The PDK used here is IHP SG13G2 with a modified .lib file: the timing, capacitance and power values were changed, while the .lef, .gds and wire RC files are unchanged. All results below are for the modified .lib, and differ from what the original PDK gives.

`config.mk`:
```
export PLATFORM = ihp-sg13g2
export DESIGN_NAME = traceback_walker_flat
export DESIGN_NICKNAME = d
export VERILOG_FILES = /design/src/rtl/traceback_walker_if.sv /design/src/rtl/traceback_walker.sv /design/src/flat_wrapper.sv
export SDC_FILE = /design/constraint.sdc
export NUM_CORES = 1
export LEC_CHECK = 0
export BUFFER_PORTS_ARGS = -buffer_cell sg13g2_buf_1
export CAP_MARGIN = 20
export CORE_ASPECT_RATIO = 1.5
export CORE_MARGIN = 25
export CORE_UTILIZATION = 50
export DETAILED_ROUTE_END_ITERATION = 10
export LIB_FILES = /design/modified/sg13g2_stdcell_typ_1p20V_25C.lib
export PLACE_DENSITY_LB_ADDON = 0.08
export SETUP_SLACK_MARGIN = 0.3
export SLEW_MARGIN = 20
export SYNTH_ARGS = -nofsm -noshare
export SYNTH_HDL_FRONTEND = slang
export SYNTH_SLANG_ARGS = --single-unit
```
`constraint.sdc`:
```
create_clock -name clk -period 3.9 [get_ports clk]
set_clock_uncertainty 0.05 [all_clocks]
set_input_delay 0.78 -clock clk [delete_from_list [all_inputs] [get_ports clk]]
set_output_delay 0.78 -clock clk [all_outputs]
set_load 0.02 [all_outputs]
```
`src/rtl/traceback_walker_if.sv`:
```
// traceback_walker_if: start/result, direction-read and path-op signals of the traceback walker
interface traceback_walker_if #(
  parameter int ROW_W   = 8,
  parameter int COL_W   = 8,
  parameter int SCORE_W = 10,
  parameter int PATH_W  = 10
);
  logic               start;
  logic               abort;
  logic [SCORE_W-1:0] max_score;
  logic [ROW_W-1:0]   max_row;
  logic [COL_W-1:0]   max_col;
  logic               rd_req;
  logic [ROW_W-1:0]   rd_row;
  logic [COL_W-1:0]   rd_col;
  logic               rd_valid;
  logic [1:0]         rd_dir;
  logic               op_valid;
  logic               op_ready;
  logic [1:0]         op_code;
  logic [ROW_W-1:0]   op_row;
  logic [COL_W-1:0]   op_col;
  logic               busy;
  logic               done;
  logic [PATH_W-1:0]  path_len;
  modport master (
    input  start, abort, max_score, max_row, max_col, rd_valid, rd_dir, op_ready,
    output rd_req, rd_row, rd_col, op_valid, op_code, op_row, op_col, busy, done, path_len
  );
  modport slave (
    output start, abort, max_score, max_row, max_col, rd_valid, rd_dir, op_ready,
    input  rd_req, rd_row, rd_col, op_valid, op_code, op_row, op_col, busy, done, path_len
  );
endinterface

```
`src/rtl/traceback_walker.sv`:
```
// traceback_walker: walks the direction matrix back from the max cell, streaming one op per cell
module traceback_walker #(
  parameter int ROW_W   = 8,
  parameter int COL_W   = 8,
  parameter int SCORE_W = 10,
  parameter int PATH_W  = 10
) (
  input  logic               clk,
  input  logic               rst_n,
  traceback_walker_if.master bus
);
  typedef enum logic [2:0] {IDLE, READ, WAIT, EMIT, DONE} state_t;
  state_t           state, state_nx;
  logic [ROW_W-1:0] cur_row;
  logic [COL_W-1:0] cur_col;
  logic             zero_score, hs, mv_row, mv_col, edge_hit;
  assign zero_score = bus.max_score == SCORE_W'(0);
  assign hs         = state == EMIT && bus.op_ready;
  // op_code only holds DIAG/UP/LEFT here: UP never moves the column, LEFT never the row
  assign mv_row     = bus.op_code != 2'b11;
  assign mv_col     = bus.op_code != 2'b10;
  assign edge_hit   = (mv_row && cur_row == '0) || (mv_col && cur_col == '0);
  assign bus.rd_req   = state == READ;
  assign bus.rd_row   = cur_row;
  assign bus.rd_col   = cur_col;
  assign bus.op_valid = state == EMIT;
  assign bus.busy     = state != IDLE;
  assign bus.done     = state == DONE;
  always_comb begin
    state_nx = state;
    unique case (state)
      IDLE:    state_nx = bus.start ? (zero_score ? DONE : READ) : IDLE;
      READ:    state_nx = WAIT;
      WAIT:    state_nx = !bus.rd_valid ? WAIT : (bus.rd_dir == 2'b00 ? DONE : EMIT);
      EMIT:    state_nx = !bus.op_ready ? EMIT : (edge_hit ? DONE : READ);
      default: state_nx = IDLE;
    endcase
    if (bus.abort) state_nx = IDLE;
  end
  always_ff @(posedge clk or negedge rst_n) begin
    if (!rst_n) begin
      state        <= IDLE;
      cur_row      <= '0;
      cur_col      <= '0;
      bus.op_code  <= '0;
      bus.op_row   <= '0;
      bus.op_col   <= '0;
      bus.path_len <= '0;
    end else begin
      state <= state_nx;
      if (!bus.abort) begin
        if (state == IDLE && bus.start) begin
          bus.path_len <= '0;
          if (!zero_score) begin
            cur_row <= bus.max_row;
            cur_col <= bus.max_col;
          end
        end
        if (state == WAIT && bus.rd_valid && bus.rd_dir != 2'b00) begin
          bus.op_code <= bus.rd_dir;
          bus.op_row  <= cur_row;
          bus.op_col  <= cur_col;
        end
        if (hs) begin
          bus.path_len <= bus.path_len + PATH_W'(!(&bus.path_len));
          if (!edge_hit) begin
            cur_row <= cur_row - ROW_W'(mv_row);
            cur_col <= cur_col - COL_W'(mv_col);
          end
        end
      end
    end
  end
endmodule

```
`src/flat_wrapper.sv`:
```
// flat-port wrapper written by rule: the top's interface ports become plain ports
module traceback_walker_flat 
#(
  parameter int ROW_W   = 8,
  parameter int COL_W   = 8,
  parameter int SCORE_W = 10,
  parameter int PATH_W  = 10
)
  (clk, rst_n, bus_start, bus_abort, bus_max_score, bus_max_row, bus_max_col, bus_rd_valid, bus_rd_dir, bus_op_ready, bus_rd_req, bus_rd_row, bus_rd_col, bus_op_valid, bus_op_code, bus_op_row, bus_op_col, bus_busy, bus_done, bus_path_len);
  traceback_walker_if #(.ROW_W(ROW_W), .COL_W(COL_W), .SCORE_W(SCORE_W), .PATH_W(PATH_W)) bus_i ();
  input  logic clk;
  input  logic rst_n;
  input wire logic [$bits(bus_i.start)-1:0] bus_start;
  input wire logic [$bits(bus_i.abort)-1:0] bus_abort;
  input wire logic [$bits(bus_i.max_score)-1:0] bus_max_score;
  input wire logic [$bits(bus_i.max_row)-1:0] bus_max_row;
  input wire logic [$bits(bus_i.max_col)-1:0] bus_max_col;
  input wire logic [$bits(bus_i.rd_valid)-1:0] bus_rd_valid;
  input wire logic [$bits(bus_i.rd_dir)-1:0] bus_rd_dir;
  input wire logic [$bits(bus_i.op_ready)-1:0] bus_op_ready;
  output wire logic [$bits(bus_i.rd_req)-1:0] bus_rd_req;
  output wire logic [$bits(bus_i.rd_row)-1:0] bus_rd_row;
  output wire logic [$bits(bus_i.rd_col)-1:0] bus_rd_col;
  output wire logic [$bits(bus_i.op_valid)-1:0] bus_op_valid;
  output wire logic [$bits(bus_i.op_code)-1:0] bus_op_code;
  output wire logic [$bits(bus_i.op_row)-1:0] bus_op_row;
  output wire logic [$bits(bus_i.op_col)-1:0] bus_op_col;
  output wire logic [$bits(bus_i.busy)-1:0] bus_busy;
  output wire logic [$bits(bus_i.done)-1:0] bus_done;
  output wire logic [$bits(bus_i.path_len)-1:0] bus_path_len;
  assign bus_i.start = bus_start;
  assign bus_i.abort = bus_abort;
  assign bus_i.max_score = bus_max_score;
  assign bus_i.max_row = bus_max_row;
  assign bus_i.max_col = bus_max_col;
  assign bus_i.rd_valid = bus_rd_valid;
  assign bus_i.rd_dir = bus_rd_dir;
  assign bus_i.op_ready = bus_op_ready;
  assign bus_rd_req = bus_i.rd_req;
  assign bus_rd_row = bus_i.rd_row;
  assign bus_rd_col = bus_i.rd_col;
  assign bus_op_valid = bus_i.op_valid;
  assign bus_op_code = bus_i.op_code;
  assign bus_op_row = bus_i.op_row;
  assign bus_op_col = bus_i.op_col;
  assign bus_busy = bus_i.busy;
  assign bus_done = bus_i.done;
  assign bus_path_len = bus_i.path_len;
  traceback_walker #(.ROW_W(ROW_W), .COL_W(COL_W), .SCORE_W(SCORE_W), .PATH_W(PATH_W)) u_core (.clk(clk), .rst_n(rst_n), .bus(bus_i));
endmodule
```
`ihp-sg13g2_excerpts/config.mk`:
```
# From ihp-sg13g2/config.mk (excerpt)
# The design's config.mk overrides what is set with ?=.
export DONT_USE_CELLS += \
sg13g2_lgcp_1 \
sg13g2_sighold \
sg13g2_slgcp_1 \
sg13g2_dfrbp_2
export IO_PLACER_V ?= Metal2
export IO_PLACER_H ?= Metal3
export CORE_MARGIN ?= 17.5
export PLACE_DENSITY ?= 0.65
export MIN_ROUTING_LAYER    ?= Metal2
export MAX_ROUTING_LAYER    ?= Metal5
```
`ihp-sg13g2_excerpts/tech.lef`:
```
# From ihp-sg13g2/lef/sg13g2_tech.lef (excerpt)
LAYER Metal1
  TYPE ROUTING ;
  DIRECTION HORIZONTAL ;
  PITCH 0.42 ;
  WIDTH 0.16 ;
END Metal1
LAYER Metal2
  TYPE ROUTING ;
  DIRECTION VERTICAL ;
  PITCH 0.48 ;
  WIDTH 0.20 ;
END Metal2
LAYER Metal3
  TYPE ROUTING ;
  DIRECTION HORIZONTAL ;
  PITCH 0.42 ;
  WIDTH 0.20 ;
END Metal3
LAYER Metal4
  TYPE ROUTING ;
  DIRECTION VERTICAL ;
  PITCH 0.48 ;
  WIDTH 0.20 ;
END Metal4
LAYER Metal5
  TYPE ROUTING ;
  DIRECTION HORIZONTAL ;
  PITCH 0.42 ;
  WIDTH 0.20 ;
END Metal5
# From ihp-sg13g2/lef/sg13g2_stdcell.lef (excerpt)
SITE CoreSite
  CLASS CORE ;
  SIZE 0.48 BY 3.78 ;
END CoreSite
```
`ihp-sg13g2_excerpts/setRC.tcl`:
```
# From ihp-sg13g2/setRC.tcl (excerpt)
# kohm/um and pF/um, for estimates until the routed wires are extracted.
set_layer_rc -layer Metal2 -resistance 2.53519E-03 -capacitance 1.69121E-04
set_layer_rc -layer Metal3 -resistance 1.54329E-03 -capacitance 1.82832E-04
set_layer_rc -layer Metal4 -resistance 6.31424E-04 -capacitance 1.66454E-04
set_layer_rc -layer Metal5 -resistance 6.84051E-04 -capacitance 8.57431E-05
set_wire_rc -signal -resistance 2.07259E-03 -capacitance 1.73072E-04
set_wire_rc -clock -resistance 2.48603E-03 -capacitance 1.44812E-04
```
`ihp-sg13g2_excerpts/modified/cells.lib`:
```
/* modified .lib: these are not the original PDK's values */
/* Excerpt of the modified library that the flow read. Cells: for some kinds of gate, the type with
   the most instances after synthesis (run 1). Some cells of the worst setup path after layout (run
   1) are included. Some of that path's arcs have their delay table, with only the index points near
   the path's slews and loads. Of an arc's conditions, only those that set its delay on the path are
   kept. The other tables are samples, cut to their first index points. Everything else is left out.
   */
/* /design/modified/sg13g2_stdcell_typ_1p20V_25C.lib (modified) */
library (sg13g2_stdcell_typ_1p20V_25C) {
  delay_model : table_lookup;
  capacitive_load_unit (1,pf);
  leakage_power_unit : "1pW";
  time_unit : "1ns";
  voltage_unit : "1V";
  nom_voltage : 1.2;
  power_lut_template (POWER_7x7ds1) {
    variable_1 : input_transition_time;
    variable_2 : total_output_net_capacitance;
  }
  lu_table_template (TIMING_DELAY_7x7ds1) {
    variable_1 : input_net_transition;
    variable_2 : total_output_net_capacitance;
  }
  power_lut_template (passive_POWER_7x1ds1) {
    variable_1 : input_transition_time;
  }
  cell (sg13g2_a22oi_1) {
    area : 10.8486;
    cell_leakage_power : 184.69;
    pin (Y) {
      direction : "output";
      function : "!((A1*A2)+(B1*B2))";
      max_capacitance : 0.3;
      timing () {
        related_pin : "A1";
        timing_sense : negative_unate;
        timing_type : combinational;
        cell_rise (TIMING_DELAY_7x7ds1) {
          index_1 ("0.0186, 0.0966, 0.174");
          index_2 ("0.001, 0.0234");
          values ( \
            "0.0443417, 0.152151", \
            "0.067263, 0.179462", \
            "0.0808934, 0.202195" \
          );
        }
      }
    }
    pin (A1) {
      direction : "input";
      capacitance : 0.00415884;
    }
    pin (A2) {
      direction : "input";
      capacitance : 0.00414822;
    }
    pin (B1) {
      direction : "input";
      capacitance : 0.00407075;
    }
    pin (B2) {
      direction : "input";
      capacitance : 0.00404062;
    }
  }
  cell (sg13g2_and2_1) {
    area : 9.072;
    cell_leakage_power : 266.963;
    pin (X) {
      direction : "output";
      function : "(A*B)";
      max_capacitance : 0.3;
      timing () {
        related_pin : "B";
        timing_sense : positive_unate;
        timing_type : combinational;
        cell_rise (TIMING_DELAY_7x7ds1) {
          index_1 ("0.0186, 0.0966, 0.174");
          index_2 ("0.001, 0.0234");
          values ( \
            "0.0644866, 0.127133", \
            "0.0926216, 0.155987", \
            "0.111803, 0.176258" \
          );
        }
      }
    }
    pin (A) {
      direction : "input";
      capacitance : 0.00340703;
    }
    pin (B) {
      direction : "input";
      capacitance : 0.0033984;
    }
  }
  cell (sg13g2_buf_1) {
    area : 7.2576;
    cell_leakage_power : 148.928;
    pin (X) {
      direction : "output";
      function : "A";
      max_capacitance : 0.3;
      timing () {
        related_pin : "A";
        timing_sense : positive_unate;
        timing_type : combinational;
        cell_rise (TIMING_DELAY_7x7ds1) {
          index_1 ("0.0186, 0.0966, 0.174, 0.3294, 0.6408");
          index_2 ("0.001, 0.0234, 0.039, 0.0648, 0.108");
          values ( \
            "0.0332996, 0.0772611, 0.106457, 0.154649, 0.235149", \
            "0.0555928, 0.0999828, 0.129226, 0.177342, 0.257966", \
            "0.069538, 0.114422, 0.14361, 0.191807, 0.272323", \
            "0.0890484, 0.135812, 0.164945, 0.212924, 0.293345", \
            "0.115278, 0.166835, 0.195718, 0.243637, 0.323759" \
          );
        }
      }
    }
    pin (A) {
      direction : "input";
      capacitance : 0.00196915;
    }
  }
  cell (sg13g2_dfrbpq_1) {
    area : 48.9888;
    cell_leakage_power : 1317.13;
    pin (Q) {
      direction : "output";
      function : "IQ";
      max_capacitance : 0.3;
      timing () {
        related_pin : "CLK";
        timing_sense : non_unate;
        timing_type : rising_edge;
        cell_rise (TIMING_DELAY_7x7ds1) {
          index_1 ("0.0186, 0.0966");
          index_2 ("0.001, 0.0234");
          values ( \
            "0.118797, 0.168383", \
            "0.147351, 0.197374" \
          );
        }
      }
    }
    pin (CLK) {
      direction : "input";
      capacitance : 0.00326822;
      internal_power () {
        rise_power (passive_POWER_7x1ds1) {
          index_1 ("0.0186, 0.0966");
          values ( \
            "0.0118201, 0.0114067" \
          );
        }
      }
    }
    pin (D) {
      direction : "input";
      capacitance : 0.00167515;
    }
    pin (RESET_B) {
      direction : "input";
      capacitance : 0.00600226;
    }
    ff (IQ,IQN) {
      clear : "RESET_B'";
      clocked_on : "CLK";
      next_state : "D";
    }
  }
  cell (sg13g2_inv_1) {
    area : 5.4432;
    cell_leakage_power : 156.248;
    pin (Y) {
      direction : "output";
      function : "!(A)";
      max_capacitance : 0.3;
      timing () {
        related_pin : "A";
        timing_sense : negative_unate;
        timing_type : combinational;
        cell_rise (TIMING_DELAY_7x7ds1) {
          index_1 ("0.0186, 0.0966, 0.174");
          index_2 ("0.001, 0.0234");
          values ( \
            "0.0152179, 0.0628237", \
            "0.0294767, 0.0942605", \
            "0.0365999, 0.119162" \
          );
        }
      }
    }
    pin (A) {
      direction : "input";
      capacitance : 0.00335492;
    }
  }
  cell (sg13g2_mux2_1) {
    area : 18.144;
    cell_leakage_power : 416.313;
    pin (X) {
      direction : "output";
      function : "(!S*A0)+(S*A1)";
      max_capacitance : 0.3;
      timing () {
        related_pin : "S";
        timing_sense : negative_unate;
        timing_type : combinational;
        when : "(A0 * !A1)";
        cell_fall (TIMING_DELAY_7x7ds1) {
          index_1 ("0.174, 0.3294, 0.6408");
          index_2 ("0.001, 0.0234");
          values ( \
            "0.216458, 0.290251", \
            "0.250636, 0.324535", \
            "0.300627, 0.374553" \
          );
        }
      }
      internal_power () {
        related_pin : "S";
        rise_power (POWER_7x7ds1) {
          index_1 ("0.0186, 0.0966, 0.174");
          index_2 ("0.001, 0.0234, 0.039");
          values ( \
            "0.00780602, 0.00813334, 0.00815699", \
            "0.00772747, 0.00803819, 0.00808841", \
            "0.00770064, 0.00795047, 0.00800344" \
          );
        }
      }
    }
    pin (A0) {
      direction : "input";
      capacitance : 0.00367033;
    }
    pin (A1) {
      direction : "input";
      capacitance : 0.00380769;
    }
    pin (S) {
      direction : "input";
      capacitance : 0.00666641;
    }
  }
  cell (sg13g2_nand2_1) {
    area : 7.2576;
    cell_leakage_power : 105.619;
    pin (Y) {
      direction : "output";
      function : "!(A*B)";
      max_capacitance : 0.3;
    }
    pin (A) {
      direction : "input";
      capacitance : 0.00366513;
    }
    pin (B) {
      direction : "input";
      capacitance : 0.00378221;
    }
  }
  cell (sg13g2_nand2b_1) {
    area : 9.072;
    pin (Y) {
      direction : "output";
      function : "!(!A_N*B)";
      max_capacitance : 0.3;
      timing () {
        related_pin : "B";
        timing_sense : negative_unate;
        timing_type : combinational;
        cell_fall (TIMING_DELAY_7x7ds1) {
          index_1 ("0.0186, 0.0966");
          index_2 ("0.001, 0.0234");
          values ( \
            "0.0336913, 0.11793", \
            "0.0544405, 0.14949" \
          );
        }
      }
    }
    pin (A_N) {
      direction : "input";
      capacitance : 0.00284757;
    }
    pin (B) {
      direction : "input";
      capacitance : 0.00384222;
    }
  }
  cell (sg13g2_nor2_1) {
    area : 7.2576;
    cell_leakage_power : 118.581;
    pin (Y) {
      direction : "output";
      function : "!(A+B)";
      max_capacitance : 0.3;
      internal_power () {
        related_pin : "B";
        rise_power (POWER_7x7ds1) {
          index_1 ("0.0186, 0.0966");
          index_2 ("0.001, 0.0234");
          values ( \
            "0.00208262, 0.00247215", \
            "0.00200484, 0.002236" \
          );
        }
      }
    }
    pin (A) {
      direction : "input";
      capacitance : 0.00398329;
    }
    pin (B) {
      direction : "input";
      capacitance : 0.00382397;
    }
  }
  cell (sg13g2_nor2b_1) {
    area : 9.072;
    pin (Y) {
      direction : "output";
      function : "!(A+!B_N)";
      max_capacitance : 0.3;
      timing () {
        related_pin : "B_N";
        timing_sense : positive_unate;
        timing_type : combinational;
        cell_rise (TIMING_DELAY_7x7ds1) {
          index_1 ("0.0186, 0.0966");
          index_2 ("0.001, 0.0234, 0.039");
          values ( \
            "0.0797986, 0.225551, 0.325223", \
            "0.117026, 0.263053, 0.363032" \
          );
        }
      }
    }
    pin (A) {
      direction : "input";
      capacitance : 0.00382976;
    }
    pin (B_N) {
      direction : "input";
      capacitance : 0.00296837;
    }
  }
  cell (sg13g2_o21ai_1) {
    area : 9.072;
    cell_leakage_power : 195.026;
    pin (Y) {
      direction : "output";
      function : "!((A1+A2)*B1)";
      max_capacitance : 0.3;
      timing () {
        related_pin : "A1";
        timing_sense : negative_unate;
        timing_type : combinational;
        cell_rise (TIMING_DELAY_7x7ds1) {
          index_1 ("0.0186, 0.0966");
          index_2 ("0.001, 0.0234, 0.039");
          values ( \
            "0.0621626, 0.207973, 0.307815", \
            "0.0886739, 0.23811, 0.338215" \
          );
        }
      }
    }
    pin (A1) {
      direction : "input";
      capacitance : 0.00330412;
    }
    pin (A2) {
      direction : "input";
      capacitance : 0.00327379;
    }
    pin (B1) {
      direction : "input";
      capacitance : 0.00314544;
    }
  }
  cell (sg13g2_or2_1) {
    area : 9.072;
    cell_leakage_power : 139.023;
    pin (X) {
      direction : "output";
      function : "(A+B)";
      max_capacitance : 0.3;
      timing () {
        related_pin : "A";
        timing_sense : positive_unate;
        timing_type : combinational;
        cell_rise (TIMING_DELAY_7x7ds1) {
          index_1 ("0.0186, 0.0966");
          index_2 ("0.001, 0.0234, 0.039");
          values ( \
            "0.0501664, 0.108883, 0.147539", \
            "0.0832421, 0.142425, 0.181127" \
          );
        }
      }
    }
    pin (A) {
      direction : "input";
      capacitance : 0.00323406;
    }
    pin (B) {
      direction : "input";
      capacitance : 0.00300923;
    }
  }
  cell (sg13g2_xnor2_1) {
    area : 14.5152;
    cell_leakage_power : 447.964;
    pin (Y) {
      direction : "output";
      function : "!(A^B)";
      max_capacitance : 0.3;
      timing () {
        related_pin : "A";
        timing_sense : non_unate;
        timing_type : combinational;
        cell_rise (TIMING_DELAY_7x7ds1) {
          index_1 ("0.0186, 0.0966, 0.174");
          index_2 ("0.001, 0.0234");
          values ( \
            "0.0440608, 0.150996", \
            "0.0663696, 0.177052", \
            "0.0802282, 0.199557" \
          );
        }
      }
    }
    pin (A) {
      direction : "input";
      capacitance : 0.00635262;
    }
    pin (B) {
      direction : "input";
      capacitance : 0.00574979;
    }
  }
}
```
The following results are with the modified .lib, not the original.
# ---- Cells and area after synthesis (run 1), for the excerpt's cell types
# cell_type count total_area_um2
set synth_cell_usage {}
lappend synth_cell_usage {dfrbpq_1 47 2302.5}
lappend synth_cell_usage {mux2_1 23 417.3}
lappend synth_cell_usage {nor2_1 23 166.9}
lappend synth_cell_usage {nand2_1 19 137.9}
lappend synth_cell_usage {inv_1 15 81.6}
lappend synth_cell_usage {and2_1 12 108.9}
lappend synth_cell_usage {a22oi_1 11 119.3}
lappend synth_cell_usage {buf_1 11 79.8}
lappend synth_cell_usage {o21ai_1 7 63.5}
lappend synth_cell_usage {nand2b_1 6 54.4}
lappend synth_cell_usage {nor2b_1 6 54.4}
lappend synth_cell_usage {or2_1 4 36.3}
lappend synth_cell_usage {xnor2_1 1 14.5}
lappend synth_cell_usage {{other types (15)} 95 1054.2}
lappend synth_cell_usage {{all cells} 280 4691.6}

# ---- Cell delays on the worst setup path of the routed design (run 1)
# Loads are pin plus wire capacitance. Wire resistance can move a delay away from a plain table lookup.
dict set report layout_launch {
  path_kind {input to register}
  port_arrival_ns 0.7800
}
# cell_type pins edge_in_out wire_delay_in_ns input_slew_ns load_cap_pF arc_delay_ns
set layout_path_arcs {}
lappend layout_path_arcs {buf_1 {A to X} {rise to rise} 0.0001 0.0001 0.0086 0.0429}
lappend layout_path_arcs {nor2b_1 {B_N to Y} {rise to rise} 0.0000 0.0289 0.0044 0.1066}
lappend layout_path_arcs {and2_1 {B to X} {rise to rise} 0.0000 0.0723 0.0111 0.1122}
lappend layout_path_arcs {nand2b_1 {B to Y} {rise to fall} 0.0000 0.0555 0.0092 0.0764}
lappend layout_path_arcs {nor2_1 {B to Y} {fall to rise} 0.0001 0.0603 0.0599 0.4402}
lappend layout_path_arcs {buf_1 {A to X} {rise to rise} 0.0009 0.5521 0.0374 0.1837}
lappend layout_path_arcs {buf_1 {A to X} {rise to rise} 0.0006 0.1072 0.0707 0.1888}
lappend layout_path_arcs {mux2_1 {S to X} {rise to fall} 0.0023 0.1953 0.0045 0.2326}
dict set report layout_path_end {
  arrival_time_ns 2.1674
  required_ns 3.9090
  setup_slack_ns 1.7416
}

The following results are with the modified .lib, not the original.
==> metrics.sh, run 1 <==
OUTCOME='finished, final reports clean'
STD_CELL_ROWS=31
INITIAL_DETAILED_ROUTING_VIOLATION_COUNT=136
MOSTFREQUENTLAYOUTCELL='sg13g2_buf_1'
HOLDPATHEND='u_core.bus.path_len[9]'
CELLLEAKAGEPOWER_uW=0.507
DIODES=0
DETAIL_ROUTE.VIAS_PER_CELL=6.49
YOSYS.CELL_TYPES.COUNT=28
PATH_MAX_FANOUT=8
MIN_DELAY_PATH_DEPTH=2
CTS-ROOT-TO-SINK-BUFFERS=2
GRT_PASS1_WL_UM=16900
GRT_SETUP_UNREPAIRED='false'
WORST_SETUP_PATH_END_KIND='flop'
TIMING_HOLD_VIOLATIONS_FINAL=0
LAYOUT.CELLS.MOST_COMMON_LIST='sg13g2_buf_1 (99), sg13g2_dfrbpq_1 (47), sg13g2_nor2_1 (23), sg13g2_mux2_1 (23)'
DRTPASS1ITERATIONS=4
PLACEMENT.SETUP.WORST_SLACK_PS=1570
CTS_HTREE_LEVELS=3
SYNTHCELLS=280
NUM_TAP_CELLS=0
CP_DATA_ARRIVAL_TIME_PS=2170
PWR-SHARE-SEQ=0.632
LAYOUT_SETUP_WS_PS=1740
CLKSINKCOUNT=47
REG2REGPATHDEPTH=7
INSERTED_CLOCK_BUFFERS=9
FINAL_DESIGN_AREA_NO_FILL_UM2=5450
LAYOUT.NETS=412
GP_CONGESTION=0.500
SYNTHESIS.AREA_UM2=4690
GRT_START_MAX_NET_PINS=9
REG2REG_FROM='u_core.state[1]'
TIMING.SLEW.HEADROOM=0.780
TOTALWIRELENGTH_UM=11100
STDCELL_COUNT=377
GRT_OVERFLOW_TOTAL=0
CLK_ROOT_BUFFER_CELL='sg13g2_buf_4'
CTS.REPAIR_TIMING.SETUP_BUFFER_COUNT=0
WORST-SLEW-PIN-TRANSITION_PS=552
DIE_H_UM=169
TIMING.FINAL.SETUP_VIOLATIONS=0
INTERNAL_POWER_uW=1110
AREA_OF_THE_CORE_UM2=9170
FINAL.FILL_COUNT=513
NUMBER_OF_NETS_PRODUCED_BY_SYNTHESIS=314
FLOORPLAN.IO_PINS=82
WL_METAL2_UM=6550
GRT_PASS1_VIAS=2415
CTS_HOLD_REPAIR.BUFFERS=0
ANTENNA_FOUND_INITIAL=0
TRITONCTS_CLOCK_TREE='built'
SYN_AVG_CELL_AREA_UM2=16.8
CLOCK_SLEW_AT_THE_REGISTER_CLOCK_PINS_OF_THE_WORST_SETUP_AND_HOLD_PATHS_PS=30
POST_CTS_RESIZED=0
DRC_ERRORS=0
SYNTH_SEQUENTIAL_AREA_RATIO=0.491
ANT_NETS=0
DRV_CAP=0
WORST_IR_DROP_VDD_mV=4.89
DPL-INSTANCE-AREA_UM2=5320
DP.FINAL_HPWL_UM=8890
REGAREA_UM2=2300
METAL3_WIRELENGTH_UM=4260
SYNTH.FF_LATCH_COUNT=47
WORST_REG2REG_ENDPOINT='u_core.bus.op_col[1]'
WORST_SKEW_PAIR.LATE_LATENCY_PS=150
TIMING.CRITICAL_PATH.FROM_TYPE='primary input'
AREA_DELTA_SYNTH_FINAL_PCT=16.2
REQUIRED_TIME_OF_THE_CRITICAL_PATH_PS=3910
TIMING.HOLD.WORST.START='u_core.bus.path_len[9]'
FIN_CRIT_PS=2160
POWER_DISSIPATED_BY_SWITCHING_NET_LOADS_uW=392
MULTIINPUTGATEAREA_UM2=2210
PART_OF_THE_CYCLE_THE_WORST_PATH_NEEDS=0.553
ROUTE.METAL4.WL_UM=244
FANOUT_VIOLATIONS=0
FP.DIEAREA_UM2=21800
WORST_HOLD_PATH_CLASS='flop to flop'
GRTUSAGETOTAL=0.0711
IO_BUFFER_COUNT=81
P_COMB_FRAC=0.220
CLOCK_POWER_SHARE=0.147
ROUTE.VIAS.TOTAL=2445
INITIAL_CORE_UTIL=0.512
COUNT_OF_FINAL_MAX_SLEW_CHECK_FAILURES=0
POWER_DENSITY_nW_PER_UM2=276
DP_CELLS=367
CHIPWIDTH_UM=129
YS.WARNINGS.COUNT=1
R2R_SLACK_PS=2020
CRIT_TYPE='primary input to flop'
MAX_FREQ_MHz=463
POST_DRT_WL_PER_CELL_UM=29.3
POWER.SHARE.SWITCHING=0.261
LAYOUT-DRIVE-GT1-SHARE=0.0345
TIMING.SETUP.TNS_PS=0
flip-flops by register name, summed over array words and instances (netlist names):
| signal | flops |
|---|---|
| u_core.bus.op_col | 8 |
| u_core.bus.rd_row | 8 |
| u_core.bus.path_len | 10 |
| u_core.state | 3 |
| u_core.bus.op_code | 2 |
| u_core.bus.op_row | 8 |
| u_core.bus.rd_col | 8 |
per-layer routing:
metal	GRT usage	vias to the layer above	share of wire
Metal2	0.202	1141	0.59
Metal4	0	0	0.022
Metal5	0	-	0
Metal3	0.0931	66	0.39
Metal1	-	1238	-
per-stage QoR:
stage	hold WS [ps]	utilization	power, uW
detailed placement	182	0.580	1290
CTS	189	0.595	1510
global placement	179	0.580	1290
finish	187	0.595	1500
global route	211	0.595	1570
floorplan	207	-	1150
power by group through the flow:
stage          registers, uW  logic (uW)  clock network (uW)
2_1_floorplan           1010         139                   0
3_3_place_gp             955         335                   0
4_1_cts                  951         338                 225
6_report                 950         331                 222
5_1_grt                  965         363                 243
3_5_place_dp             957         336                   0
critical path: stages:
cell and delay [ps]:
sg13g2_buf_1 40, sg13g2_nor2b_1 110, sg13g2_and2_1 110, sg13g2_nand2b_1 80, sg13g2_nor2_1 440, sg13g2_buf_1 180, sg13g2_buf_1 190, sg13g2_mux2_1 230
Yosys cell counts, drive strengths merged:
cell type | count | area (um^2)
nor2b | 6 | 54.4
nand2b | 6 | 54.4
o21ai | 7 | 63.5
and2 | 12 | 109
mux2 | 23 | 417
nand3b | 11 | 140
nor3 | 19 | 172
or2 | 4 | 36.3
a21o | 2 | 25.4
nor2 | 24 | 178
nand4 | 10 | 109
or4 | 3 | 43.5
or3 | 1 | 12.7
inv | 15 | 81.6
a22oi | 11 | 119
nand2 | 19 | 138
a221oi | 3 | 43.5
xnor2 | 1 | 14.5
and3 | 6 | 76.2
and4 | 1 | 14.5
nor4 | 13 | 174
a21oi | 7 | 63.5
nand3 | 17 | 154
buf | 12 | 94.3
dfrbpq | 47 | 2300
final cells by class:
class | instances | area share
clock inverters | 1 | 0.000998
clock buffers | 9 | 0.0240
multi-input cells | 206 | 0.406
flip-flops and latches | 47 | 0.422
repair buffers | 99 | 0.132
inverters | 15 | 0.0150
worst max path at each step:
| stage | from | endpoint | slack, ps |
|---|---|---|---|
| floorplan | bus_abort | u_core.bus.path_len[7] | 1920 |
| global placement | bus_rd_valid | u_core.bus.op_col[4] | 1620 |
| detailed placement | bus_rd_valid | u_core.bus.op_col[2] | 1570 |
| CTS | bus_rd_valid | u_core.bus.op_col[1] | 1740 |
| global route | bus_rd_valid | u_core.bus.op_col[4] | 1610 |
| finish | bus_rd_valid | u_core.bus.op_col[1] | 1740 |
cells by family after synthesis:
| family | share of synthesized area |
|---|---|
| DFF | 0.491 |
| buffers and inverters | 0.0375 |
| muxes | 0.0889 |
| AOI/OAI and AO/OA | 0.0672 |
| xor gates and xnor gates | 0.00309 |
| and+or+nand+nor | 0.312 |
Power figures use the tool's default switching activity.
==> inputs of run 2 (changes only) <==
- clock period: 3.9 -> 2 ns (I/O delays scaled with it)
The following results are with the modified .lib, not the original.
==> run 2 against run 1 <==
Die area did not move. Clock power rose by 93%. Clock-buffer cell count did not move. Register-to-register slack got worse by 1500 ps. Critical endpoint is now u_core.bus.op_col[0]. Routed wire length rose by 2.0%. Hold slack improved by 1.9 ps. Critical path depth fell by 1. Sequential share of layout area fell by 0.50 points. Critical path type is now flop to flop.
==> metrics.sh, run 2 (same netlist as run 1, synthesis figures left out) <==
POST_CTS_RESIZED=0  # unchanged
REGISTERS.TOP_BY_FF_COUNT='u_core.bus.path_len'  # unchanged
FINALPOWER_uW=2930  # was 1500 uW
DETAIL_ROUTE.VIAS_PER_CELL=6.26  # was 6.49
IO_BUFFER_COUNT=81  # unchanged
INITIAL_CORE_UTIL=0.512  # unchanged
COUNT_OF_FINAL_MAX_SLEW_CHECK_FAILURES=0  # unchanged
REG2REG_FROM='u_core.state[1]'  # unchanged
DP_CELLS=376  # was 367
OUTCOME='finished, final reports clean'  # unchanged
DIE_H_UM=169  # unchanged
DP.FINAL_HPWL_UM=9140  # was 8890 um
DIODES=0  # unchanged
LAYOUT.NETS=421  # was 412
CLKSINKCOUNT=47  # unchanged
TIMING.SETUP.TNS_PS=0  # unchanged
AREA_OF_THE_CORE_UM2=9170  # unchanged
GRTUSAGETOTAL=0.0743  # was 0.0711
INITIAL_DETAILED_ROUTING_VIOLATION_COUNT=183  # was 136
WORST_HOLD_PATH_CLASS='flop to flop'  # unchanged
CRIT_TYPE='flop to flop'  # was primary input to flop
PWR-SHARE-SEQ=0.632  # about the same
CLOCK_SLEW_AT_THE_REGISTER_CLOCK_PINS_OF_THE_WORST_SETUP_AND_HOLD_PATHS_PS=30  # about the same
CTS_HTREE_LEVELS=3  # unchanged
DPL-INSTANCE-AREA_UM2=5380  # was 5320 um^2
LAYOUT-DRIVE-GT1-SHARE=0.0337  # was 0.0345
STDCELL_COUNT=386  # was 377
GRT_PASS1_WL_UM=17500  # was 16,900 um
DRV_CAP=0  # unchanged
GRT_PASS1_VIAS=2470  # was 2,415
DRTPASS1ITERATIONS=4  # unchanged
INSERTED_CLOCK_BUFFERS=9  # unchanged
REG2REGPATHDEPTH=7  # unchanged
FLOORPLAN.IO_PINS=82  # unchanged
ANTENNA_FOUND_INITIAL=0  # unchanged
CELLLEAKAGEPOWER_uW=0.492  # was 0.507 uW
TIMING.CRITICAL_PATH.FROM_TYPE='flop'  # was primary input
TIMING_HOLD_VIOLATIONS_FINAL=0  # unchanged
WORST_REG2REG_ENDPOINT='u_core.bus.op_col[0]'  # was u_core.bus.op_col[1]
REQUIRED_TIME_OF_THE_CRITICAL_PATH_PS=2000  # was 3910 ps
POWER_DISSIPATED_BY_SWITCHING_NET_LOADS_uW=761  # was 392 uW
TRITONCTS_CLOCK_TREE='built'  # unchanged
TIMING.FINAL.SETUP_VIOLATIONS=0  # unchanged
CHIPWIDTH_UM=129  # unchanged
WORST_SKEW_PAIR.LATE_LATENCY_PS=150  # about the same
PATH_MAX_FANOUT=7  # was 8
ANT_NETS=0  # unchanged
CTS_HOLD_REPAIR.BUFFERS=0  # unchanged
SETUP.WORST_PATH.START='u_core.state[1]'  # was bus_rd_valid
FINISH.UTILIZATION=0.602  # was 0.595
PART_OF_THE_CYCLE_THE_WORST_PATH_NEEDS=0.749
FANOUT_VIOLATIONS=0  # unchanged
CLK_ROOT_BUFFER_CELL='sg13g2_buf_4'  # unchanged
FP.DIEAREA_UM2=21800  # unchanged
CP_DATA_ARRIVAL_TIME_PS=1500  # was 2170 ps
TOTALWIRELENGTH_UM=11300  # was 11,100 um
NUM_TAP_CELLS=0  # unchanged
GRT_START_MAX_NET_PINS=9  # unchanged
GRT_OVERFLOW_TOTAL=0  # unchanged
MOSTFREQUENTLAYOUTCELL='sg13g2_buf_1'  # unchanged
STD_CELL_ROWS=31  # unchanged
P_COMB_FRAC=0.222  # was 0.220
WORST_IR_DROP_VDD_mV=3.93  # was 4.89 mV
INTERNAL_POWER_uW=2170  # was 1110 uW
CTS-ROOT-TO-SINK-BUFFERS=2  # unchanged
LARGEST_REGISTER_FF_COUNT=10  # unchanged
POST_DRT_WL_PER_CELL_UM=29.2  # was 29.3 um
TIMING.SLEW.HEADROOM=0.812  # was 0.780
DRC_ERRORS=0  # unchanged
FIN_CRIT_PS=1500
CRITICAL_PATH_CAPTURE_POINT='u_core.bus.op_col[0]'  # was u_core.bus.op_col[1]
WORST-SLEW-PIN-TRANSITION_PS=470  # was 552 ps
GRT_SETUP_UNREPAIRED='false'  # unchanged
WORST_SETUP_PATH_END_KIND='flop'  # unchanged
AREA_DELTA_SYNTH_FINAL_PCT=17.6  # was 16.2%
MAX_FREQ_MHz=668
FINAL_DESIGN_AREA_NO_FILL_UM2=5520  # was 5450 um^2
GP_CONGESTION=0.499  # was 0.500
CTS.REPAIR_TIMING.SETUP_BUFFER_COUNT=0  # unchanged
R2R_SLACK_PS=500  # was 2020 ps
ROUTE.VIAS.TOTAL=2418  # was 2,445
CLOCK_POWER_SHARE=0.146  # was 0.147
LAYOUT.CELLS.MOST_COMMON_LIST='sg13g2_buf_1 (108), sg13g2_dfrbpq_1 (47), sg13g2_nor2_1 (23), sg13g2_mux2_1 (23)'  # was sg13g2_buf_1 (99), sg13g2_dfrbpq_1 (47), sg13g2_nor2_1 (23), sg13g2_mux2_1 (23)
POWER.SHARE.SWITCHING=0.260  # was 0.261
POWER_DENSITY_nW_PER_UM2=531  # was 276 nW/um^2
[run 2: changes by cell type in the layout (fill, tap and decap cells not counted)]
cell,before,now
sg13g2_buf_1,99,108
[run 2: worst min-delay path by stage]
stage	start	to	cells after the start
floorplan	u_core.bus.path_len[9]	u_core.bus.path_len[9]	2
global placement	u_core.bus.path_len[9]	u_core.bus.path_len[9]	2
detailed placement	u_core.bus.path_len[9]	u_core.bus.path_len[9]	2
CTS	u_core.bus.path_len[9]	u_core.bus.path_len[9]	2
global route	u_core.bus.path_len[9]	u_core.bus.path_len[9]	2
finish	u_core.bus.path_len[9]	u_core.bus.path_len[9]	2
[run 2: final cells by class]
| cell class | instances | area (um^2) |
|---|---|---|
| clock buffer | 9 | 131 |
| clock inverter | 1 | 5.44 |
| fill | 524 | 3650 |
| inverter | 15 | 81.6 |
| multi-input combinational | 206 | 2210 |
| sequential | 47 | 2300 |
| timing repair buffer | 108 | 784 |
[run 2: stage by stage]
| stage | setup WS (ps) | hold WS, ps |
|---|---|---|
| global placement | 386 | 186 |
| detailed placement | 412 | 180 |
| floorplan | 399 | 207 |
| finish | 502 | 189 |
| global route | 329 | 207 |
| CTS | 493 | 187 |
[run 2: worst max-delay path, cell delays in order, from the launching register on]
cell and delay (ps):
sg13g2_dfrbpq_1 200, sg13g2_nor2b_1 260, sg13g2_and2_1 150, sg13g2_nand2b_1 80, sg13g2_nor2_1 90, sg13g2_buf_1 140
sg13g2_buf_1 190, sg13g2_mux2_1 240
[run 2: power groups by stage]
| stage | Sequential [uW] | Clock [uW] | Combinational [uW] |
|---|---|---|---|
| after floorplan | 1970 | 0 | 270 |
| after global placement | 1860 | 0 | 657 |
| after detailed placement | 1860 | 0 | 665 |
| after CTS | 1850 | 443 | 666 |
| after global routing | 1880 | 476 | 718 |
| final | 1850 | 429 | 650 |
[run 2: metal layers]
metal	global-route usage	routed length [um]
Metal5	0	0
Metal4	0	404
Metal3	0.0966	4310
Metal2	0.213	6570
==> inputs of run 3 (changes only) <==
- ABC_AREA: unset -> 1
- CORE_UTILIZATION: 50 -> 48
- clock period: 2 -> 1.34 ns (I/O delays scaled with it)
The following results are with the modified .lib, not the original.
==> run 3 against run 2 <==
Setup slack got worse by 320 ps. Critical path type unchanged. Final cell count rose by 37%. Largest power group unchanged. Sequential power rose by 40%. Cell area rose by 17%. Fmax rose by 30%. Clock-buffer cell count rose by 6. Critical path depth rose by 5. First-iteration DRC count rose by 12%. Clock power rose by 70%. Routed wire length rose by 8.1%. Non-clock buffer count rose by 71.
==> metrics.sh, run 3 <==
OUTCOME='finished, final reports clean'  # unchanged
REQUIRED_TIME_OF_THE_CRITICAL_PATH_PS=1350  # was 2000 ps
WORST_SKEW_PAIR.LATE_LATENCY_PS=150  # about the same
CHIPWIDTH_UM=132  # was 129 um
LAYOUT-DRIVE-GT1-SHARE=0.176  # was 0.0337
CLOCK_POWER_SHARE=0.149  # was 0.146
REGISTERS.TOP_BY_FF_COUNT='u_core.bus.path_len'  # unchanged
SYNTHTOPCELLSBYAREA='sg13g2_dfrbpq_1 (48%), sg13g2_nand2_1 (15%), sg13g2_o21ai_1 (5.3%), sg13g2_nand4_1 (5.2%), sg13g2_inv_1 (5.0%)'  # was sg13g2_dfrbpq_1 (49%), sg13g2_mux2_1 (8.9%), sg13g2_nor3_1 (3.7%), sg13g2_nor2_1 (3.6%), sg13g2_nand3_1 (3.3%)
GRT_PASS1_VIAS=2774  # was 2,470
GRT_START_MAX_NET_PINS=9  # unchanged
WORST-SLEW-PIN-TRANSITION_PS=185  # was 470 ps
YOSYS.CELL_COUNT.TOP_TYPE='sg13g2_nand2_1'  # was sg13g2_dfrbpq_1
LAYOUT_SETUP_WS_PS=184  # was 502 ps
CELLLEAKAGEPOWER_uW=0.459  # was 0.492 uW
INSERTED_CLOCK_BUFFERS=9  # unchanged
PATH_MAX_FANOUT=4  # was 7
INTERNAL_POWER_uW=3530  # was 2170 uW
TRITONCTS_CLOCK_TREE='built'  # unchanged
DIE_H_UM=173  # was 169 um
DETAIL_ROUTE.VIAS_PER_CELL=5.28  # was 6.26
TIMING.SLEW.HEADROOM=0.926  # was 0.812
POST-SYNTH-TOP-AREA-FRACTION=0.476  # was 0.491
FP.DIEAREA_UM2=22800  # was 21,800 um^2
LARGEST_REGISTER_FF_COUNT=10  # unchanged
WORST_HOLD_PATH_CLASS='flop to flop'  # unchanged
GRT_PASS1_WL_UM=18800  # was 17,500 um
DRV_CAP=0  # unchanged
INITIAL_CORE_UTIL=0.493  # was 0.512
STD_CELL_ROWS=32  # was 31
CLKSINKCOUNT=47  # unchanged
DP.FINAL_HPWL_UM=9140  # about the same
POWER_DISSIPATED_BY_SWITCHING_NET_LOADS_uW=1380  # was 761 uW
TIMING_HOLD_VIOLATIONS_FINAL=0  # unchanged
PWR-SHARE-SEQ=0.527  # was 0.632
COUNT_OF_FINAL_MAX_SLEW_CHECK_FAILURES=0  # unchanged
FIN_CRIT_PS=1160  # was 1500 ps
CRIT_TYPE='flop to flop'  # unchanged
CTS_HOLD_REPAIR.BUFFERS=0  # unchanged
YOSYS.CELL_TYPES.COUNT=25  # was 28
MOSTFREQUENTLAYOUTCELL='sg13g2_buf_1'  # unchanged
CP_DATA_ARRIVAL_TIME_PS=1170  # was 1500 ps
POWER.SHARE.SWITCHING=0.281  # was 0.260
DRC_ERRORS=0  # unchanged
DRTPASS1ITERATIONS=4  # unchanged
CTS_HTREE_LEVELS=3  # unchanged
PLACEMENT.SETUP.WORST_SLACK_PS=31.6  # was 412 ps
ROUTE.VIAS.TOTAL=2781  # was 2,418
GRT_OVERFLOW_TOTAL=0  # unchanged
ROUTE.METAL4.WL_UM=334  # was 404 um
P_COMB_FRAC=0.324  # was 0.222
CLOCK_SLEW_AT_THE_REGISTER_CLOCK_PINS_OF_THE_WORST_SETUP_AND_HOLD_PATHS_PS=30  # about the same
CTS-ROOT-TO-SINK-BUFFERS=2  # unchanged
YS_TOP_CELLS_BY_COUNT='sg13g2_nand2_1 (100), sg13g2_dfrbpq_1 (47), sg13g2_inv_1 (44)'  # was sg13g2_dfrbpq_1 (47), sg13g2_mux2_1 (23), sg13g2_nor2_1 (23)
NUMBER_OF_NETS_PRODUCED_BY_SYNTHESIS=379  # was 314
SYN_AVG_CELL_AREA_UM2=14.0  # was 16.8 um^2
FANOUT_VIOLATIONS=0  # unchanged
TIMING.SETUP.TNS_PS=0  # unchanged
SYNTH_SEQUENTIAL_AREA_RATIO=0.476  # was 0.491
METAL3_WIRELENGTH_UM=4340  # was 4310 um
TIMING.FINAL.SETUP_VIOLATIONS=0  # unchanged
SYNTHESIS.AREA_UM2=4840  # was 4690 um^2
CLK_ROOT_BUFFER_CELL='sg13g2_buf_4'  # unchanged
LAYOUT.NETS=556  # was 421
ANT_NETS=0  # unchanged
WORST_IR_DROP_VDD_mV=11.4  # was 3.93 mV
NUM_TAP_CELLS=0  # unchanged
INITIAL_DETAILED_ROUTING_VIOLATION_COUNT=205  # was 183
SYNTH-MAIN-FF-CELL='sg13g2_dfrbpq_1'  # unchanged
IO_BUFFER_COUNT=81  # unchanged
SYNTHCELLS=345  # was 280
DIODES=0  # unchanged
POST_DRT_WL_PER_CELL_UM=23.1  # was 29.2 um
TIMING.CRITICAL_PATH.FROM_TYPE='flop'  # unchanged
AREA_DELTA_SYNTH_FINAL_PCT=33.2  # was 17.6%
POWER_DENSITY_nW_PER_UM2=762  # was 531 nW/um^2
AREA_OF_THE_CORE_UM2=9810  # was 9170 um^2
LAYOUT.CELLS.MOST_COMMON_LIST='sg13g2_buf_1 (153), sg13g2_nand2_1 (92), sg13g2_dfrbpq_1 (39), sg13g2_inv_1 (38), sg13g2_o21ai_1 (28)'  # was sg13g2_buf_1 (108), sg13g2_dfrbpq_1 (47), sg13g2_nor2_1 (23), sg13g2_mux2_1 (23)
ANTENNA_FOUND_INITIAL=0  # unchanged
WORST_SETUP_PATH_END_KIND='flop'  # unchanged
TOTALWIRELENGTH_UM=12200  # was 11,300 um
DOMINANT_CELL_TYPE_BY_AREA_AFTER_SYNTHESIS='sg13g2_dfrbpq_1'  # unchanged
MAX_FREQ_MHz=865  # was 668 MHz
GRTUSAGETOTAL=0.0728  # was 0.0743
FLOORPLAN.IO_PINS=82  # unchanged
GRT_SETUP_UNREPAIRED='true'  # was false
PART_OF_THE_CYCLE_THE_WORST_PATH_NEEDS=0.863  # was 0.749
GP_CONGESTION=0.511  # was 0.499
YS.WARNINGS.COUNT=1  # unchanged
WL_METAL2_UM=7520  # was 6570 um
SYNTH.FF_LATCH_COUNT=47  # unchanged
[run 3: what timing repair did]
| action | in CTS | in global routing |
|---|---|---|
| pin swaps | 11 | 10 |
| gates cloned | 0 | 0 |
| setup buffers | 50 | 9 |
| setup endpoints to repair | 26 | 28 |
| resized for setup | 16 | 39 |
[run 3: power groups by stage]
stage	logic, uW	clock network [uW]	registers [uW]
2_1_floorplan	675	0	2720
3_3_place_gp	1200	0	2610
3_5_place_dp	1210	0	2620
4_1_cts	1480	742	2580
5_1_grt	1740	801	2610
6_report	1590	731	2590
[run 3: logic make-up (layout without fill, tap and decap cells)]
| logic type | Yosys count | after routing | synth area share |
|---|---|---|---|
| AOI/OAI and AO/OA | 43 | 43 | 0.0859 |
| xor gates and xnor gates | 12 | 12 | 0.0360 |
| buffers and inverters | 62 | 244 | 0.0841 |
| DFF | 47 | 47 | 0.476 |
| and+or+nand+nor | 181 | 181 | 0.318 |
[run 3: cell type report]
class                   instances  area [um^2]
inverters                      49          303
multi-input cells             236         2170
clock inverters                 1         5.44
fillers                       562         3370
repair buffers                179         1470
flip-flops and latches         47         2320
clock buffers                  15          174
[run 3: stage by stage]
step	area (um^2)	utilization	std cells	total power, uW	hold WS, ps
after floorplan	4850	-	345	3400	209
after global placement	5600	0.571	452	3810	169
after detailed placement	5600	0.571	452	3830	173
after CTS	6220	0.634	518	4810	181
after global routing	6440	0.656	527	5150	194
final	6440	0.656	527	4910	179
[run 3: critical path, stage by stage, from the launching register on]
cell and delay, ps:
sg13g2_dfrbpq_2 170, sg13g2_buf_8 60, sg13g2_a21oi_2 50, sg13g2_nand4_1 80, sg13g2_buf_2 70, sg13g2_nor2b_2 60
sg13g2_nand4_1 110, sg13g2_nand3_1 110, sg13g2_nand2_1 80, sg13g2_nand2_2 80, sg13g2_buf_2 80, sg13g2_nand2_2 40
sg13g2_nand2_1 30
[run 3: final timing paths]
check | slack [ps] | cells after the start | start | endpoint
worst max-delay path | 180 | 12 | u_core.bus.op_code[1] | u_core.bus.rd_col[6]
worst min register to register | 180 | 2 | u_core.bus.op_col[5] | u_core.bus.op_col[5]
max in group asynchronous | 650 | 3 | rst_n | u_core.bus.path_len[0]
worst min-delay path | 180 | 2 | u_core.bus.op_col[5] | u_core.bus.op_col[5]
worst max register to register | 180 | 12 | u_core.bus.op_code[1] | u_core.bus.rd_col[6]
min in group asynchronous | 270 | 1 | rst_n | u_core.bus.rd_col[0]
[run 3: routing by layer]
metal   vias up  GRT usage  share of wire
Metal3       52     0.0960           0.36
Metal1     1513          -              -
Metal5        -          0              0
Metal4        0          0          0.027
Metal2     1216      0.208           0.62
